==> src/rtl/alu_op_issuer_if.sv <==
// Bundle of the request, ALU-drive and response signals of alu_op_issuer.
// slave = the issuer side, master = the requester/ALU/consumer environment.
interface alu_op_issuer_if;
  logic        req_valid;
  logic        req_ready;
  logic [15:0] req_a;
  logic [15:0] req_b;
  logic [4:0]  req_code;
  logic        req_coe;

  logic [15:0] alu_a;
  logic [15:0] alu_b;
  logic [4:0]  alu_code;
  logic        alu_coe;
  logic [15:0] alu_c;
  logic        alu_vout;
  logic        alu_cout;

  logic        rsp_valid;
  logic        rsp_ready;
  logic [15:0] rsp_c;
  logic        rsp_vout;
  logic        rsp_cout;
  logic [4:0]  rsp_code;

  modport slave (
    input  req_valid, req_a, req_b, req_code, req_coe,
    output req_ready,
    output alu_a, alu_b, alu_code, alu_coe,
    input  alu_c, alu_vout, alu_cout,
    output rsp_valid, rsp_c, rsp_vout, rsp_cout, rsp_code,
    input  rsp_ready
  );

  modport master (
    output req_valid, req_a, req_b, req_code, req_coe,
    input  req_ready,
    input  alu_a, alu_b, alu_code, alu_coe,
    output alu_c, alu_vout, alu_cout,
    input  rsp_valid, rsp_c, rsp_vout, rsp_cout, rsp_code,
    output rsp_ready
  );
endinterface

==> src/rtl/alu_op_issuer.sv <==
// Issues one operation at a time to a combinational ALU, waits SETTLE_CYCLES, returns the result.
// Optional macro ALU_OVF_CNT_EN adds a saturating 8-bit overflow counter output ovf_cnt.
module alu_op_issuer #(
  parameter int unsigned SETTLE_CYCLES = 1
) (
  input  logic            clk,
  input  logic            rst,
  alu_op_issuer_if.slave  bus,
  output logic            busy
`ifdef ALU_OVF_CNT_EN
  ,
  output logic [7:0]      ovf_cnt
`endif
);

  typedef enum logic [1:0] {
    IDLE  = 2'd0,
    ISSUE = 2'd1,
    RESP  = 2'd2
  } state_t;

  localparam logic [3:0] LP_CNT_LOAD = 4'(SETTLE_CYCLES - 1);

  state_t      r_state;
  state_t      w_next_state;
  logic        w_accept;
  logic        w_capture;
  logic [3:0]  r_cnt;

  logic [15:0] r_alu_a;
  logic [15:0] r_alu_b;
  logic [4:0]  r_alu_code;
  logic        r_alu_coe;

  logic [15:0] r_rsp_c;
  logic        r_rsp_vout;
  logic        r_rsp_cout;
  logic [4:0]  r_rsp_code;

  always_comb begin
    // NOTE: every signal gets a default before the case so no latch is inferred.
    w_next_state = r_state;
    w_accept     = 1'b0;
    w_capture    = 1'b0;
    case (r_state)
      IDLE: begin
        if (bus.req_valid) begin
          w_accept     = 1'b1;
          w_next_state = ISSUE;
        end
      end
      ISSUE: begin
        if (r_cnt == 4'd0) begin
          w_capture    = 1'b1;
          w_next_state = RESP;
        end
      end
      RESP: begin
        if (bus.rsp_ready) w_next_state = IDLE;
      end
      default: w_next_state = IDLE;
    endcase
  end

  always_ff @(posedge clk) begin
    // NOTE: sequential state uses non-blocking assignments so every register samples pre-edge values.
    if (rst) begin
      r_state <= IDLE;
      r_cnt   <= 4'd0;
    end else begin
      r_state <= w_next_state;
      if (w_accept)
        r_cnt <= LP_CNT_LOAD;
      else if (r_state == ISSUE && r_cnt != 4'd0)
        r_cnt <= r_cnt - 4'd1;
    end
  end

  // Operand registers only load on accept, so req_* never reaches the ALU combinationally.
  always_ff @(posedge clk) begin
    if (rst) begin
      r_alu_a    <= 16'd0;
      r_alu_b    <= 16'd0;
      r_alu_code <= 5'd0;
      r_alu_coe  <= 1'b1;
    end else if (w_accept) begin
      r_alu_a    <= bus.req_a;
      r_alu_b    <= bus.req_b;
      r_alu_code <= bus.req_code;
      r_alu_coe  <= bus.req_coe;
    end
  end

  always_ff @(posedge clk) begin
    if (rst) begin
      r_rsp_c    <= 16'd0;
      r_rsp_vout <= 1'b0;
      r_rsp_cout <= 1'b0;
      r_rsp_code <= 5'd0;
    end else if (w_capture) begin
      r_rsp_c    <= bus.alu_c;
      r_rsp_vout <= bus.alu_vout;
      r_rsp_cout <= bus.alu_cout;
      r_rsp_code <= r_alu_code;
    end
  end

`ifdef ALU_OVF_CNT_EN
  logic [7:0] r_ovf_cnt;

  always_ff @(posedge clk) begin
    if (rst)
      r_ovf_cnt <= 8'd0;
    else if (w_capture && bus.alu_vout && r_ovf_cnt != 8'hFF)
      r_ovf_cnt <= r_ovf_cnt + 8'd1;
  end

  assign ovf_cnt = r_ovf_cnt;
`endif

  assign bus.req_ready = (r_state == IDLE);
  assign bus.rsp_valid = (r_state == RESP);
  assign busy          = (r_state != IDLE);

  assign bus.alu_a     = r_alu_a;
  assign bus.alu_b     = r_alu_b;
  assign bus.alu_code  = r_alu_code;
  assign bus.alu_coe   = r_alu_coe;

  assign bus.rsp_c     = r_rsp_c;
  assign bus.rsp_vout  = r_rsp_vout;
  assign bus.rsp_cout  = r_rsp_cout;
  assign bus.rsp_code  = r_rsp_code;

endmodule

==> src/flat_wrapper.sv <==
// flat-port wrapper written by rule: the top's interface ports become plain ports
module alu_op_issuer_flat 
#(
  parameter int unsigned SETTLE_CYCLES = 1
)
  (clk, rst, busy, bus_req_valid, bus_req_a, bus_req_b, bus_req_code, bus_req_coe, bus_req_ready, bus_alu_a, bus_alu_b, bus_alu_code, bus_alu_coe, bus_alu_c, bus_alu_vout, bus_alu_cout, bus_rsp_valid, bus_rsp_c, bus_rsp_vout, bus_rsp_cout, bus_rsp_code, bus_rsp_ready);
  alu_op_issuer_if bus_i ();
  input  logic clk;
  input  logic rst;
  output logic busy;
  input wire logic [$bits(bus_i.req_valid)-1:0] bus_req_valid;
  input wire logic [$bits(bus_i.req_a)-1:0] bus_req_a;
  input wire logic [$bits(bus_i.req_b)-1:0] bus_req_b;
  input wire logic [$bits(bus_i.req_code)-1:0] bus_req_code;
  input wire logic [$bits(bus_i.req_coe)-1:0] bus_req_coe;
  output wire logic [$bits(bus_i.req_ready)-1:0] bus_req_ready;
  output wire logic [$bits(bus_i.alu_a)-1:0] bus_alu_a;
  output wire logic [$bits(bus_i.alu_b)-1:0] bus_alu_b;
  output wire logic [$bits(bus_i.alu_code)-1:0] bus_alu_code;
  output wire logic [$bits(bus_i.alu_coe)-1:0] bus_alu_coe;
  input wire logic [$bits(bus_i.alu_c)-1:0] bus_alu_c;
  input wire logic [$bits(bus_i.alu_vout)-1:0] bus_alu_vout;
  input wire logic [$bits(bus_i.alu_cout)-1:0] bus_alu_cout;
  output wire logic [$bits(bus_i.rsp_valid)-1:0] bus_rsp_valid;
  output wire logic [$bits(bus_i.rsp_c)-1:0] bus_rsp_c;
  output wire logic [$bits(bus_i.rsp_vout)-1:0] bus_rsp_vout;
  output wire logic [$bits(bus_i.rsp_cout)-1:0] bus_rsp_cout;
  output wire logic [$bits(bus_i.rsp_code)-1:0] bus_rsp_code;
  input wire logic [$bits(bus_i.rsp_ready)-1:0] bus_rsp_ready;
  assign bus_i.req_valid = bus_req_valid;
  assign bus_i.req_a = bus_req_a;
  assign bus_i.req_b = bus_req_b;
  assign bus_i.req_code = bus_req_code;
  assign bus_i.req_coe = bus_req_coe;
  assign bus_req_ready = bus_i.req_ready;
  assign bus_alu_a = bus_i.alu_a;
  assign bus_alu_b = bus_i.alu_b;
  assign bus_alu_code = bus_i.alu_code;
  assign bus_alu_coe = bus_i.alu_coe;
  assign bus_i.alu_c = bus_alu_c;
  assign bus_i.alu_vout = bus_alu_vout;
  assign bus_i.alu_cout = bus_alu_cout;
  assign bus_rsp_valid = bus_i.rsp_valid;
  assign bus_rsp_c = bus_i.rsp_c;
  assign bus_rsp_vout = bus_i.rsp_vout;
  assign bus_rsp_cout = bus_i.rsp_cout;
  assign bus_rsp_code = bus_i.rsp_code;
  assign bus_i.rsp_ready = bus_rsp_ready;
  alu_op_issuer #(.SETTLE_CYCLES(SETTLE_CYCLES)) u_core (.clk(clk), .rst(rst), .bus(bus_i), .busy(busy));
endmodule
==> config.mk <==
export PLATFORM = asap7
export DESIGN_NAME = alu_op_issuer_flat
export DESIGN_NICKNAME = d
export VERILOG_FILES = /design/src/rtl/alu_op_issuer_if.sv /design/src/rtl/alu_op_issuer.sv /design/src/flat_wrapper.sv
export SDC_FILE = /design/constraint.sdc
export NUM_CORES = 1
export LEC_CHECK = 0
export BUFFER_PORTS_ARGS = -buffer_cell BUFx4_ASAP7_75t_R
export CAP_MARGIN = 40
export CORE_MARGIN = 1
export CORE_UTILIZATION = 45
export CORNER = WC
export CTS_BUF_LIST = BUFx4_ASAP7_75t_R
export CTS_CLUSTER_DIAMETER = 50
export DETAILED_ROUTE_END_ITERATION = 6
export PLACE_DENSITY_LB_ADDON = 0.15
export REMOVE_ABC_BUFFERS = 1
export SYNTH_ARGS = -nofsm -noshare
export SYNTH_HDL_FRONTEND = slang
export SYNTH_SLANG_ARGS = --single-unit
==> constraint.sdc <==
# times in ps, capacitances in fF
create_clock -name clk -period 780 [get_ports clk]
set_input_delay 195 -clock clk [delete_from_list [all_inputs] [get_ports clk]]
set_output_delay 195 -clock clk [all_outputs]
set_load 1 [all_outputs]
# After elaboration in Yosys (flattened, before gate mapping)
# Cells that the tools add are included.
# Widths: inputs -> output; s select.
[op_classes]
n_reduce_logical = 7
eq_ne = 5
addsub = 1
n_mux = 8
[op_table]
columns = ["cell", "n"]
rows = [
  ["$mux 2", 3],
  ["$pmux 2 s3", 1],
  ["$logic_not 4->1", 1],
  ["$mux 1", 4],
  ["$ne 2x1->1 const B", 2],
  ["$reduce_bool 4->1", 1],
  ["$sub 4x1->4 const B", 1],
  ["$reduce_and 3->1", 1],
  ["$eq 2x1->1 const B", 1],
  ["$eq 2x2->1 const B", 1],
  ["$logic_not 2->1", 1],
  ["$ne 2x2->1 const B", 1],
  ["$reduce_bool 2->1", 1],
  ["$reduce_or 2->1", 1],
  ["$logic_and 1x1->1", 1],
]
[totals]
regBits = 67
inputBits = 60
output_inout_bits = 64

# Depth between registers and ports, before layout
# Gate-level depths: netlist of run 1.
[logic_depth]
depth_word = 3
ltp_mapped = 6

# Worst setup path before layout of run 1
# OpenSTA, ideal clock, no wires.
[synth_path]
path_kind = "in2reg"
start = "input port bus_req_valid"
end = "register u_core.r_alu_a[0] (netlist: u_core.bus.alu_a[0])"
t_required_ps = 752.4
n_path_buf = 2
t_arrival_ps = 391.8
path_slack_ps = 360.6
stages = 5
cell_sequence = "AND3x1 > BUFx2 > OR2x2 > OA211x2 > BUFx2"
[synth_between]
elab_chain_len = 2
[synth_lines]
columns = ["element", "line", "rtl"]
rows = [
  ["start, declared", "flat_wrapper.sv:11", "input wire logic [$bits(bus_i.req_valid)-1:0] bus_req_valid;"],
  ["$mux 1", "alu_op_issuer.sv:47", "if (bus.req_valid) begin"],
  ["$mux 1", "alu_op_issuer.sv:45", "case (r_state)"],
  ["end signal, assigned", "alu_op_issuer.sv:87", "r_alu_a <= bus.req_a;"],
  ["end, declared", "alu_op_issuer.sv:30", "logic [15:0] r_alu_a;"],
]
# No other way between the ends.
# A chain may end at the register's enable or synchronous reset.

# Worst setup path after layout of run 1
[layout_path]
start = "register u_core.r_state[1]"
end = "output port busy"
[layout_between]
elab_chain_len = 1
[layout_lines]
columns = ["element", "line", "rtl"]
rows = [
  ["start, declared", "alu_op_issuer.sv:24", "state_t r_state;"],
  ["start signal, assigned", "alu_op_issuer.sv:71", "r_state <= w_next_state;"],
  ["$reduce_bool 2->1", "alu_op_issuer.sv:123", "assign busy = (r_state != IDLE);"],
  ["end, declared", "flat_wrapper.sv:10", "output logic busy;"],
]
# No other way between the ends.

==> results by group, run 1 <==
Min path
  • Hold Path Class: reg -> reg
  • Min-delay src: u_core.r_cnt[3]$_SDFFE_PP0P_

Power
  • Sequential power share: 0.486
  • Final Power: 191 uW
  • Logic gate share of total power: 0.249
  • Int Pwr: 144 uW
  • Leakage: 746 nW
  • Max IR drop VDD: 1100 uV
  • Psw: 45.8 uW
  • Sw Ratio: 0.240
  • Clock power frac: 0.265
  • P per Cell Area: 3540 nW/um^2

Floorplanning
  • DIE AREA: 141 um^2
  • Die Wd: 11.9 um
  • # rows: 36
  • Core Box Area: 95.5 um^2
  • # IOs: 124
  • Initial core utilization: 0.458
  • Die height: 11.9 um

Finish
  • Register area: 19.5 um^2
  • Multi-input logic area: 15.0 um^2
  • # fillers: 542
  • Non-Filler Instances: 494
  • Share of layout cells above drive strength 1: 0.595
  • Diodes inserted: 0
  • Synth-to-layout area growth: 23.1%
  • Final #Nets: 477
  • Final Core Density: 0.564

Timing
  • Fin. Hold Viols: 0
  • Pins over their slew limit: 0
  • Slew headroom: 0.153
  • RSZ-0062 raised after global routing: false
  • Final Cycle Share: 0.633
  • TNS Setup: 0 ps
  • Clk_skew: 6.23 ps
  • Max Fclk: 2.02 GHz
  • Final setup violation count: 0
  • Fin crit period: 494 ps
  • Slew @ Worst Pin: 271 ps

Clock network
  • Register clock-pin slew on the reported worst setup and hold paths: 32 ps
  • TritonCTS Buffers: 9
  • Clk sinks: 67
  • Setup Fix Bufs, Post-CTS: 0
  • CTS tree: done
  • Bufs on Longest Clock Path: 2
  • Root Buffer Master: BUFx4
  • CTS Hold Bufs: 0
  • Worst skew pair latency: 90 ps
  • # H-tree levels: 3
  • Post_cts resized: 0

Setup path
  • Reg2reg start: u_core.r_cnt[0]$_SDFFE_PP0P_
  • Critical Path Sink Type: output pin
  • Worst Path Required: 585 ps
  • CP Launch Point: u_core.r_state[1]$_SDFFE_PP0P_
  • Critical path launch point type: register
  • CP max stage cell: DFFHQNx1
  • Crit path max fanout: 6
  • Crit path DAT: 299 ps
  • Setup CP Type: reg -> out
  • Crit-path max cell delay: 106 ps
  • CP Cell Sequence: AND2x2 > INVx1 > BUFx4

Routing
  • Routed vias: 2839
  • Final Routed Wirelength: 809 um
  • Drt via density: 5.75
  • First-pass DRT Iterations: 3
  • Post-DRT Antenna Nets: 0
  • Initial DRC count: 70
  • Avg WL per Cell: 1.64 um
  • # DRC: 0

Outcome
  • Outcome: complete, no violations

Synthesis
  • Gate Count Post-Synth: 360
  • YS warnings: 1
  • Top post-synthesis cells by area: DFFHQNx1 45%, OA211x2 16%, BUFx2 9.5%
  • Yosys top cell by area: DFFHQNx1
  • Primary FF master, synth: DFFHQNx1
  • Syn Area/Cell: 0.121 um^2
  • Yosys cell types: 19
  • Synth Register Bits: 67
  • Share of the synthesized area in the top cell type: 0.447
  • Async SR Flop Fraction: 0
  • Synthesized cell area: 43.7 um^2
  • Sequential area share after synthesis: 0.447

Global route
  • Vias in the first global route: 2908
  • GRT Util Overall: 0.0728
  • GRT overflow: 0
  • Largest net degree at the start of global routing: 62
  • Global-route wire length before repair: 1290 um

Job
  • Max-Cap Viols: 0

Placement
  • Routability cong.: 0.516
  • Post-Place Cells: 478
  • Post-DP HPWL: 572 um
  • Port buffer count: 123
==> stage by stage <==
step	hold slack (ps)	instance area (um^2)	setup slack, ps
2_1_floorplan	100	37.4	262
3_3_place_gp	105	52.3	266
3_5_place_dp	105	52.3	261
4_1_cts	107	53.8	285
5_1_grt	112	53.8	271
6_report	107	53.8	286
==> layout make-up <==
class	count	share of cell area
Sequential cell	67	0.363
Clock buffer	13	0.0246
Inverter	66	0.0539
Timing Repair Buffer	126	0.238
Multi-Input combinational cell	147	0.278
Clock inverter	3	0.00352
Tap cell	72	0.0390
==> cell usage in the layout, fill, tap and decap left out <==
cell type and n:
OR3x1 2, BUFx2 1, AND2x2 5, AOI21x1 2
XNOR2x2 1, BUFx4 136, NAND3x1 1, BUFx3 1
AO21x1 3, DFFHQNx1 67, NOR2x1 1, AOI211x1 1
OA21x2 1, INVx3 1, AND3x1 3, OR2x2 40
BUFx5 1, INVx2 3, OA211x2 61, OR4x1 1
INVx1 65, NAND2x1 25
==> worst max-delay path: cells and delay by family, from the launching register on <==
family,cells,cell delay [ps]
buf+inv,2,49
flops,1,106
simple gates,1,53
==> cell usage after synthesis, types with 2 or more instances <==
cell type,number
BUFx6f,3
AND3x1,3
OR3x1,2
OA211x2,61
BUFx2,57
AO21x1,3
INVx1,66
AOI21x1,2
OR2x2,40
BUFx3,20
AND2x2,5
DFFHQNx1,67
NAND2x1,25
==> state kept, by name (all words and copies together), names as in the netlist <==
name,count
u_core.bus.alu_coe,1
u_core.r_state,2
u_core.bus.rsp_code,5
u_core.r_cnt,4
u_core.bus.rsp_c,16
u_core.bus.alu_b,16
u_core.bus.alu_code,5
u_core.bus.rsp_cout,1
u_core.bus.rsp_vout,1
u_core.bus.alu_a,16
==> logic make-up after synthesis <==
family                    count (synthesis)  synth area share
and+or+nand+nor                          78             0.158
AOI/OAI and AO/OA                        68             0.180
buffers and inverters                   146             0.211
DFF                                      67             0.447
xor gates and xnor gates                  1           0.00367
==> per-layer routing <==
layer / GRT usage / part of all wire / routed length, um / up-vias
M1: - / - / - / 1189
M5: 0.0521 / 0.096 / 78 / 0
M4: 0.0416 / 0.12 / 101 / 83
M6: 0 / 0 / 0 / 0
M2: 0.162 / 0.39 / 314 / 1400
M7: 0 / 0 / 0 / -
M3: 0.112 / 0.39 / 313 / 167
==> power by group through the flow <==
stage | logic [mW] | registers (mW) | clock network [mW]
6_report | 0.0475 | 0.0927 | 0.0506
3_3_place_gp | 0.0475 | 0.0956 | 0
5_1_grt | 0.0502 | 0.0930 | 0.0544
4_1_cts | 0.0481 | 0.0927 | 0.0516
3_5_place_dp | 0.0479 | 0.0956 | 0
2_1_floorplan | 0.0274 | 0.0954 | 0
==> worst paths after layout <==
kind	end	slack, ps	cells after the start
setup / recovery	busy	286	3
hold / removal	u_core.r_cnt[2]$_SDFFE_PP0P_	107	2
setup reg to reg	u_core.bus.rsp_c[3]$_SDFFE_PP0P_	291	5
hold reg to reg	u_core.r_cnt[2]$_SDFFE_PP0P_	107	2
Note: power is estimated with default switching activity, not from simulation.
==> run 2, diff against run 1 <==
- clock period: 780 -> 410 ps (I/O delays scaled with it)
==> results by group, run 2 (synthesis gave the netlist of run 1 again) <==
Floorplanning
  • # rows: 36 (unchanged)
  • DIE AREA: 141 um^2 (unchanged)
  • Die height: 11.9 um (unchanged)
  • # IOs: 124 (unchanged)
  • Die Wd: 11.9 um (unchanged)
  • Core Box Area: 95.5 um^2 (unchanged)
  • Initial core utilization: 0.458 (unchanged)

Job
  • Max-Cap Viols: 0 (unchanged)

Power
  • Sequential power share: 0.488 (was 0.486)
  • P per Cell Area: 6630 nW/um^2 (was 3540 nW/um^2)
  • Leakage: 758 nW (was 746 nW)
  • Sw Ratio: 0.250 (was 0.240)
  • Clock power frac: 0.261 (was 0.265)
  • Logic gate share of total power: 0.251 (was 0.249)
  • Max IR drop VDD: 2180 uV (was 1100 uV)
  • Int Pwr: 270 uW (was 144 uW)
  • Psw: 90.2 uW (was 45.8 uW)
  • Final Power: 361 uW (was 191 uW)

Clock network
  • # H-tree levels: 3 (unchanged)
  • CTS tree: done (unchanged)
  • Worst skew pair latency: 89 ps (was 90 ps)
  • Register clock-pin slew on the reported worst setup and hold paths: 34 ps (was 32 ps)
  • Clk sinks: 67 (unchanged)
  • Root Buffer Master: BUFx4 (unchanged)
  • TritonCTS Buffers: 9 (unchanged)
  • Bufs on Longest Clock Path: 2 (unchanged)

Routing
  • Final Routed Wirelength: 800 um (was 809 um)
  • Initial DRC count: 91 (was 70)
  • Routed vias: 2881 (was 2839)
  • Drt via density: 5.75 (about the same)
  • Avg WL per Cell: 1.60 um (was 1.64 um)
  • # DRC: 0 (unchanged)
  • Post-DRT Antenna Nets: 0 (unchanged)
  • First-pass DRT Iterations: 3 (unchanged)

Setup path
  • Critical Path Sink Type: output pin (unchanged)
  • Crit path DAT: 289 ps (was 299 ps)
  • Crit path max fanout: 6 (unchanged)
  • Setup CP Type: reg -> out (unchanged)
  • Worst Path Required: 308 ps (was 585 ps)
  • Critical path launch point type: register (unchanged)

Timing
  • Pins over their slew limit: 0 (unchanged)
  • Final setup violation count: 0 (unchanged)
  • Max Fclk: 2.55 GHz
  • Slew @ Worst Pin: 111 ps (was 271 ps)
  • RSZ-0062 raised after global routing: false (unchanged)
  • Fin. Hold Viols: 0 (unchanged)
  • Fin crit period: 392 ps
  • Final Cycle Share: 0.955
  • Final WS setup: 18.5 ps (was 286 ps)
  • Clk_skew: 7.28 ps (was 6.23 ps)
  • TNS Setup: 0 ps (unchanged)
  • Slew headroom: 0.654 (was 0.153)

Finish
  • Register area: 19.5 um^2 (unchanged)
  • Share of layout cells above drive strength 1: 0.601 (was 0.595)
  • Most frequent cells in the layout: 132 x BUFx4, 67 x DFFHQNx1, 65 x INVx1 (was 136 x BUFx4, 67 x DFFHQNx1, 65 x INVx1)
  • Non-Filler Instances: 501 (was 494)
  • Most common cell after layout, fill and taps aside: BUFx4 (unchanged)
  • Final instance area: 54.5 um^2 (was 53.8 um^2)
  • # fillers: 536 (was 542)
  • Diodes inserted: 0 (unchanged)
  • Synth-to-layout area growth: 24.6% (was 23.1%)
  • Final #Nets: 484 (was 477)
  • Multi-input logic area: 15.0 um^2 (unchanged)

Placement
  • Post-DP HPWL: 600 um (was 572 um)
  • Port buffer count: 123 (unchanged)
  • Dpl ws: 49.5 ps (was 261 ps)
  • Routability cong.: 0.517 (was 0.516)
  • Post-Place Cells: 482 (was 478)
  • Placed cell area: 52.8 um^2 (was 52.3 um^2)

Global route
  • GRT Util Overall: 0.0720 (was 0.0728)
  • Grt M3 use: 0.117 (was 0.112)
  • GR Layer Usage M4: 0.0381 (was 0.0416)
  • Global-route wire length before repair: 1290 um (about the same)
  • GRT overflow: 0 (unchanged)
  • Largest net degree at the start of global routing: 52 (was 62)
  • Most Crowded Layer GR: M2 (unchanged)
  • GR Util M2: 0.160 (was 0.162)
  • Vias in the first global route: 2859 (was 2908)

Outcome
  • Outcome: complete, no violations (unchanged)

Min path
  • Hold Path Class: in -> reg (was reg -> reg)
[run 2: metrics by stage]
| step | utilization | hold WS, ps |
|---|---|---|
| 6_report | 0.570 | 37.3 |
| 5_1_grt | 0.570 | 31.8 |
| 4_1_cts | 0.568 | 36.1 |
| 3_5_place_dp | 0.552 | 105 |
| 3_3_place_gp | 0.552 | 104 |
| 2_1_floorplan | - | 93.8 |
[run 2: layout make-up]
cell class	instances	area share
clock buffer	11	0.0206
multi-input combinational	147	0.275
inverter	66	0.0533
timing repair buffer	133	0.248
sequential	67	0.359
clock inverter	5	0.00669
tap	72	0.0385
[run 2: worst max-delay path, stage by stage, from the launching register on]
cell and delay (ps):
DFFHQNx1 107, AND2x2 50, INVx1 17, BUFx4f 26
[run 2: routing by layer]
layer | vias up | wire (um)
M7 | - | 0
M6 | 0 | 0
M5 | 0 | 81
M4 | 81 | 83
M3 | 164 | 315
M2 | 1433 | 320
M1 | 1203 | -
[run 2: repair_timing]
item                                    CTS  global route
endpoints found under the setup margin    0             2
hold buffers                              0             0
gates resized for setup                   0             2
setup buffers                             0             3
[run 2: final timing paths]
| check | from | endpoint | slack (ps) | cells after the start |
|---|---|---|---|---|
| setup / recovery | u_core.r_state[1]$_SDFFE_PP0P_ | busy | 18 | 3 |
| hold / removal | rst | u_core.r_state[1]$_SDFFE_PP0P_ | 37 | 2 |
| setup reg to reg | u_core.r_state[1]$_SDFFE_PP0P_ | u_core.bus.rsp_c[3]$_SDFFE_PP0P_ | 24 | 6 |
| hold reg to reg | u_core.r_cnt[3]$_SDFFE_PP0P_ | u_core.r_cnt[2]$_SDFFE_PP0P_ | 104 | 2 |
[run 2: power by group through the flow]
stage	Sequential, mW	Combinational (mW)	Clock [mW]
global placement	0.182	0.0903	0
CTS	0.176	0.0912	0.0961
global route	0.177	0.0960	0.101
detailed placement	0.182	0.0908	0
finish	0.176	0.0907	0.0943
floorplan	0.181	0.0519	0
==> run 3, diff against run 2 <==
- CELL_PAD_IN_SITES_DETAIL_PLACEMENT: unset -> 1
- CELL_PAD_IN_SITES_GLOBAL_PLACEMENT: unset -> 1
- CORE_UTILIZATION: 45 -> 35
==> results by group, run 3 (synthesis gave the netlist of run 1 again) <==
Setup path
  • Reg2reg start: u_core.r_cnt[0]$_SDFFE_PP0P_ (was u_core.r_state[1]$_SDFFE_PP0P_)
  • Reg2reg path depth: 5 (was 6)
  • Reg2reg setup slack: 27 ps (was 24 ps)
  • Crit path DAT: 291 ps (was 289 ps)
  • Crit path max fanout: 5 (was 6)
  • Critical Path Sink Type: output pin (unchanged)
  • Critical path launch point type: register (unchanged)
  • Setup CP Type: reg -> out (unchanged)
  • R2r endpoint: u_core.bus.rsp_c[9]$_SDFFE_PP0P_ (was u_core.bus.rsp_c[3]$_SDFFE_PP0P_)
  • Worst Path Required: 308 ps (about the same)

Global route
  • GR Layer Usage M4: 0.0377 (was 0.0381)
  • Grt M3 use: 0.107 (was 0.117)
  • Largest net degree at the start of global routing: 42 (was 52)
  • Vias in the first global route: 3011 (was 2859)
  • GRT Util Overall: 0.0676 (was 0.0720)
  • GRT overflow: 0 (unchanged)
  • Global-route wire length before repair: 1480 um (was 1290 um)
  • GR Util M2: 0.149 (was 0.160)
  • Most Crowded Layer GR: M2 (unchanged)

Routing
  • Drt via density: 5.79 (was 5.75)
  • Initial DRC count: 68 (was 91)
  • Routed vias: 2946 (was 2881)
  • Final Routed Wirelength: 916 um (was 800 um)
  • Post-DRT Antenna Nets: 0 (unchanged)
  • Avg WL per Cell: 1.80 um (was 1.60 um)
  • First-pass DRT Iterations: 3 (unchanged)
  • # DRC: 0 (unchanged)

Timing
  • Final setup violation count: 0 (unchanged)
  • Max Fclk: 2.54 GHz (was 2.55 GHz)
  • Fin crit period: 393 ps (was 392 ps)
  • Final Cycle Share: 0.959 (was 0.955)
  • Pins over their slew limit: 0 (unchanged)
  • Clk_skew: 6.10 ps (was 7.28 ps)
  • Slew @ Worst Pin: 109 ps (was 111 ps)
  • RSZ-0062 raised after global routing: false (unchanged)
  • Slew headroom: 0.659 (was 0.654)
  • Fin. Hold Viols: 0 (unchanged)

Min path
  • Hold Path Class: in -> reg (unchanged)
  • Hold Path End: u_core.r_state[1]$_SDFFE_PP0P_ (unchanged)
  • Min-delay src: rst (unchanged)
  • Hold Path Depth: 2 (unchanged)

Power
  • P per Cell Area: 6600 nW/um^2 (was 6630 nW/um^2)
  • Final Power: 360 uW (was 361 uW)
  • Max IR drop VDD: 3030 uV (was 2180 uV)
  • Leakage: 753 nW (was 758 nW)

Finish
  • Share of layout cells above drive strength 1: 0.600 (was 0.601)
  • Most frequent cells in the layout: 134 x BUFx4, 67 x DFFHQNx1, 65 x INVx1 (was 132 x BUFx4, 67 x DFFHQNx1, 65 x INVx1)
  • # fillers: 816 (was 536)
  • Final #Nets: 482 (was 484)
  • Most common cell after layout, fill and taps aside: BUFx4 (unchanged)
  • Synth-to-layout area growth: 24.8% (was 24.6%)
  • Non-Filler Instances: 509 (was 501)
  • Diodes inserted: 0 (unchanged)

Floorplanning
  • Die height: 13.2 um (was 11.9 um)
  • Die Wd: 13.2 um (was 11.9 um)
  • # rows: 41 (was 36)
  • Initial core utilization: 0.355 (was 0.458)
  • DIE AREA: 174 um^2 (was 141 um^2)
  • # IOs: 124 (unchanged)
  • Core Box Area: 123 um^2 (was 95.5 um^2)

Clock network
  • CTS Hold Bufs: 0 (unchanged)
  • Worst skew pair latency: 91 ps (was 89 ps)
  • Post_cts resized: 0 (unchanged)
  • TritonCTS Buffers: 9 (unchanged)
  • CTS tree: done (unchanged)
  • Clk sinks: 67 (unchanged)
  • # H-tree levels: 3 (unchanged)
  • Setup Fix Bufs, Post-CTS: 0 (unchanged)
  • Register clock-pin slew on the reported worst setup and hold paths: 32 ps (was 34 ps)
  • Root Buffer Master: BUFx4 (unchanged)
  • Bufs on Longest Clock Path: 2 (unchanged)

Placement
  • Post-Place Cells: 491 (was 482)
  • Post-DP HPWL: 654 um (was 600 um)
  • Routability cong.: 0.513 (was 0.517)
  • Port buffer count: 123 (unchanged)

Job
  • Max-Cap Viols: 0 (unchanged)

Outcome
  • Outcome: complete, no violations (unchanged)
==> run 3: cell types whose count changed in the layout (fill, tap and decap cells not counted), sizes merged <==
| cell | previous run | this run |
|---|---|---|
| BUF | 144 | 142 |
==> run 3: worst max-delay path: stages (launching register included) <==
cell and delay (ps):
DFFHQNx1 99, AND2x2 47, INVx1 14, BUFx4 39
==> run 3: metal layers <==
| layer | part of all wire | vias to the layer above | wire, um |
|---|---|---|---|
| M3 | 0.40 | 168 | 364 |
| M7 | 0 | - | 0 |
| M1 | - | 1199 | - |
| M4 | 0.10 | 77 | 92 |
| M5 | 0.079 | 2 | 72 |
| M6 | 0 | 0 | 0 |
| M2 | 0.42 | 1500 | 386 |
==> run 3: worst max path at each step <==
stage | slack [ps] | cells past startpoint | startpoint | endpoint
4_1_cts | 0.04 | 3 | u_core.r_state[1]$_SDFFE_PP0P_ | bus_rsp_valid
2_1_floorplan | -108 | 3 | u_core.r_cnt[0]$_SDFFE_PP0P_ | u_core.bus.rsp_c[0]$_SDFFE_PP0P_
3_5_place_dp | 36 | 5 | u_core.r_cnt[0]$_SDFFE_PP0P_ | u_core.bus.rsp_c[13]$_SDFFE_PP0P_
3_3_place_gp | 42 | 5 | u_core.r_cnt[0]$_SDFFE_PP0P_ | u_core.bus.rsp_code[1]$_SDFFE_PP0P_
5_1_grt | 0.4 | 3 | u_core.r_state[0]$_SDFFE_PP0P_ | busy
6_report | 17 | 3 | u_core.r_state[0]$_SDFFE_PP0P_ | busy
==> run 3: cell type report <==
type	instances	area [um^2]	share of cell area
Timing Repair Buffer	131	13.4	0.245
Multi-Input combinational cell	147	15.0	0.274
Inverter	66	2.90	0.0532
Clock inverter	5	0.292	0.00534
Tap cell	82	2.39	0.0438
Clock buffer	11	1.12	0.0206
Sequential cell	67	19.5	0.358
==> run 3: power by group <==
group	total, mW	switching [mW]	internal, mW
Combinational	0.0909	0.0320	0.0583
Clock	0.0928	0.0528	0.0400
Sequential	0.176	0.00568	0.170
Total	0.360	0.0905	0.269
==> run 3: through the flow <==
| step | instance area, um^2 | hold slack, ps | worst slack (ps) | utilization | TNS, ps |
|---|---|---|---|---|---|
| 2_1_floorplan | 37.4 | 93.8 | -108 | - | -2929 |
| 3_3_place_gp | 53.0 | 110 | 42.3 | 0.430 | 0 |
| 3_5_place_dp | 53.0 | 108 | 36.0 | 0.430 | 0 |
| 4_1_cts | 54.4 | 33.7 | 0.0353 | 0.442 | 0 |
| 5_1_grt | 54.6 | 28.1 | 0.397 | 0.443 | 0 |
| 6_report | 54.6 | 36.6 | 17.0 | 0.443 | 0 |
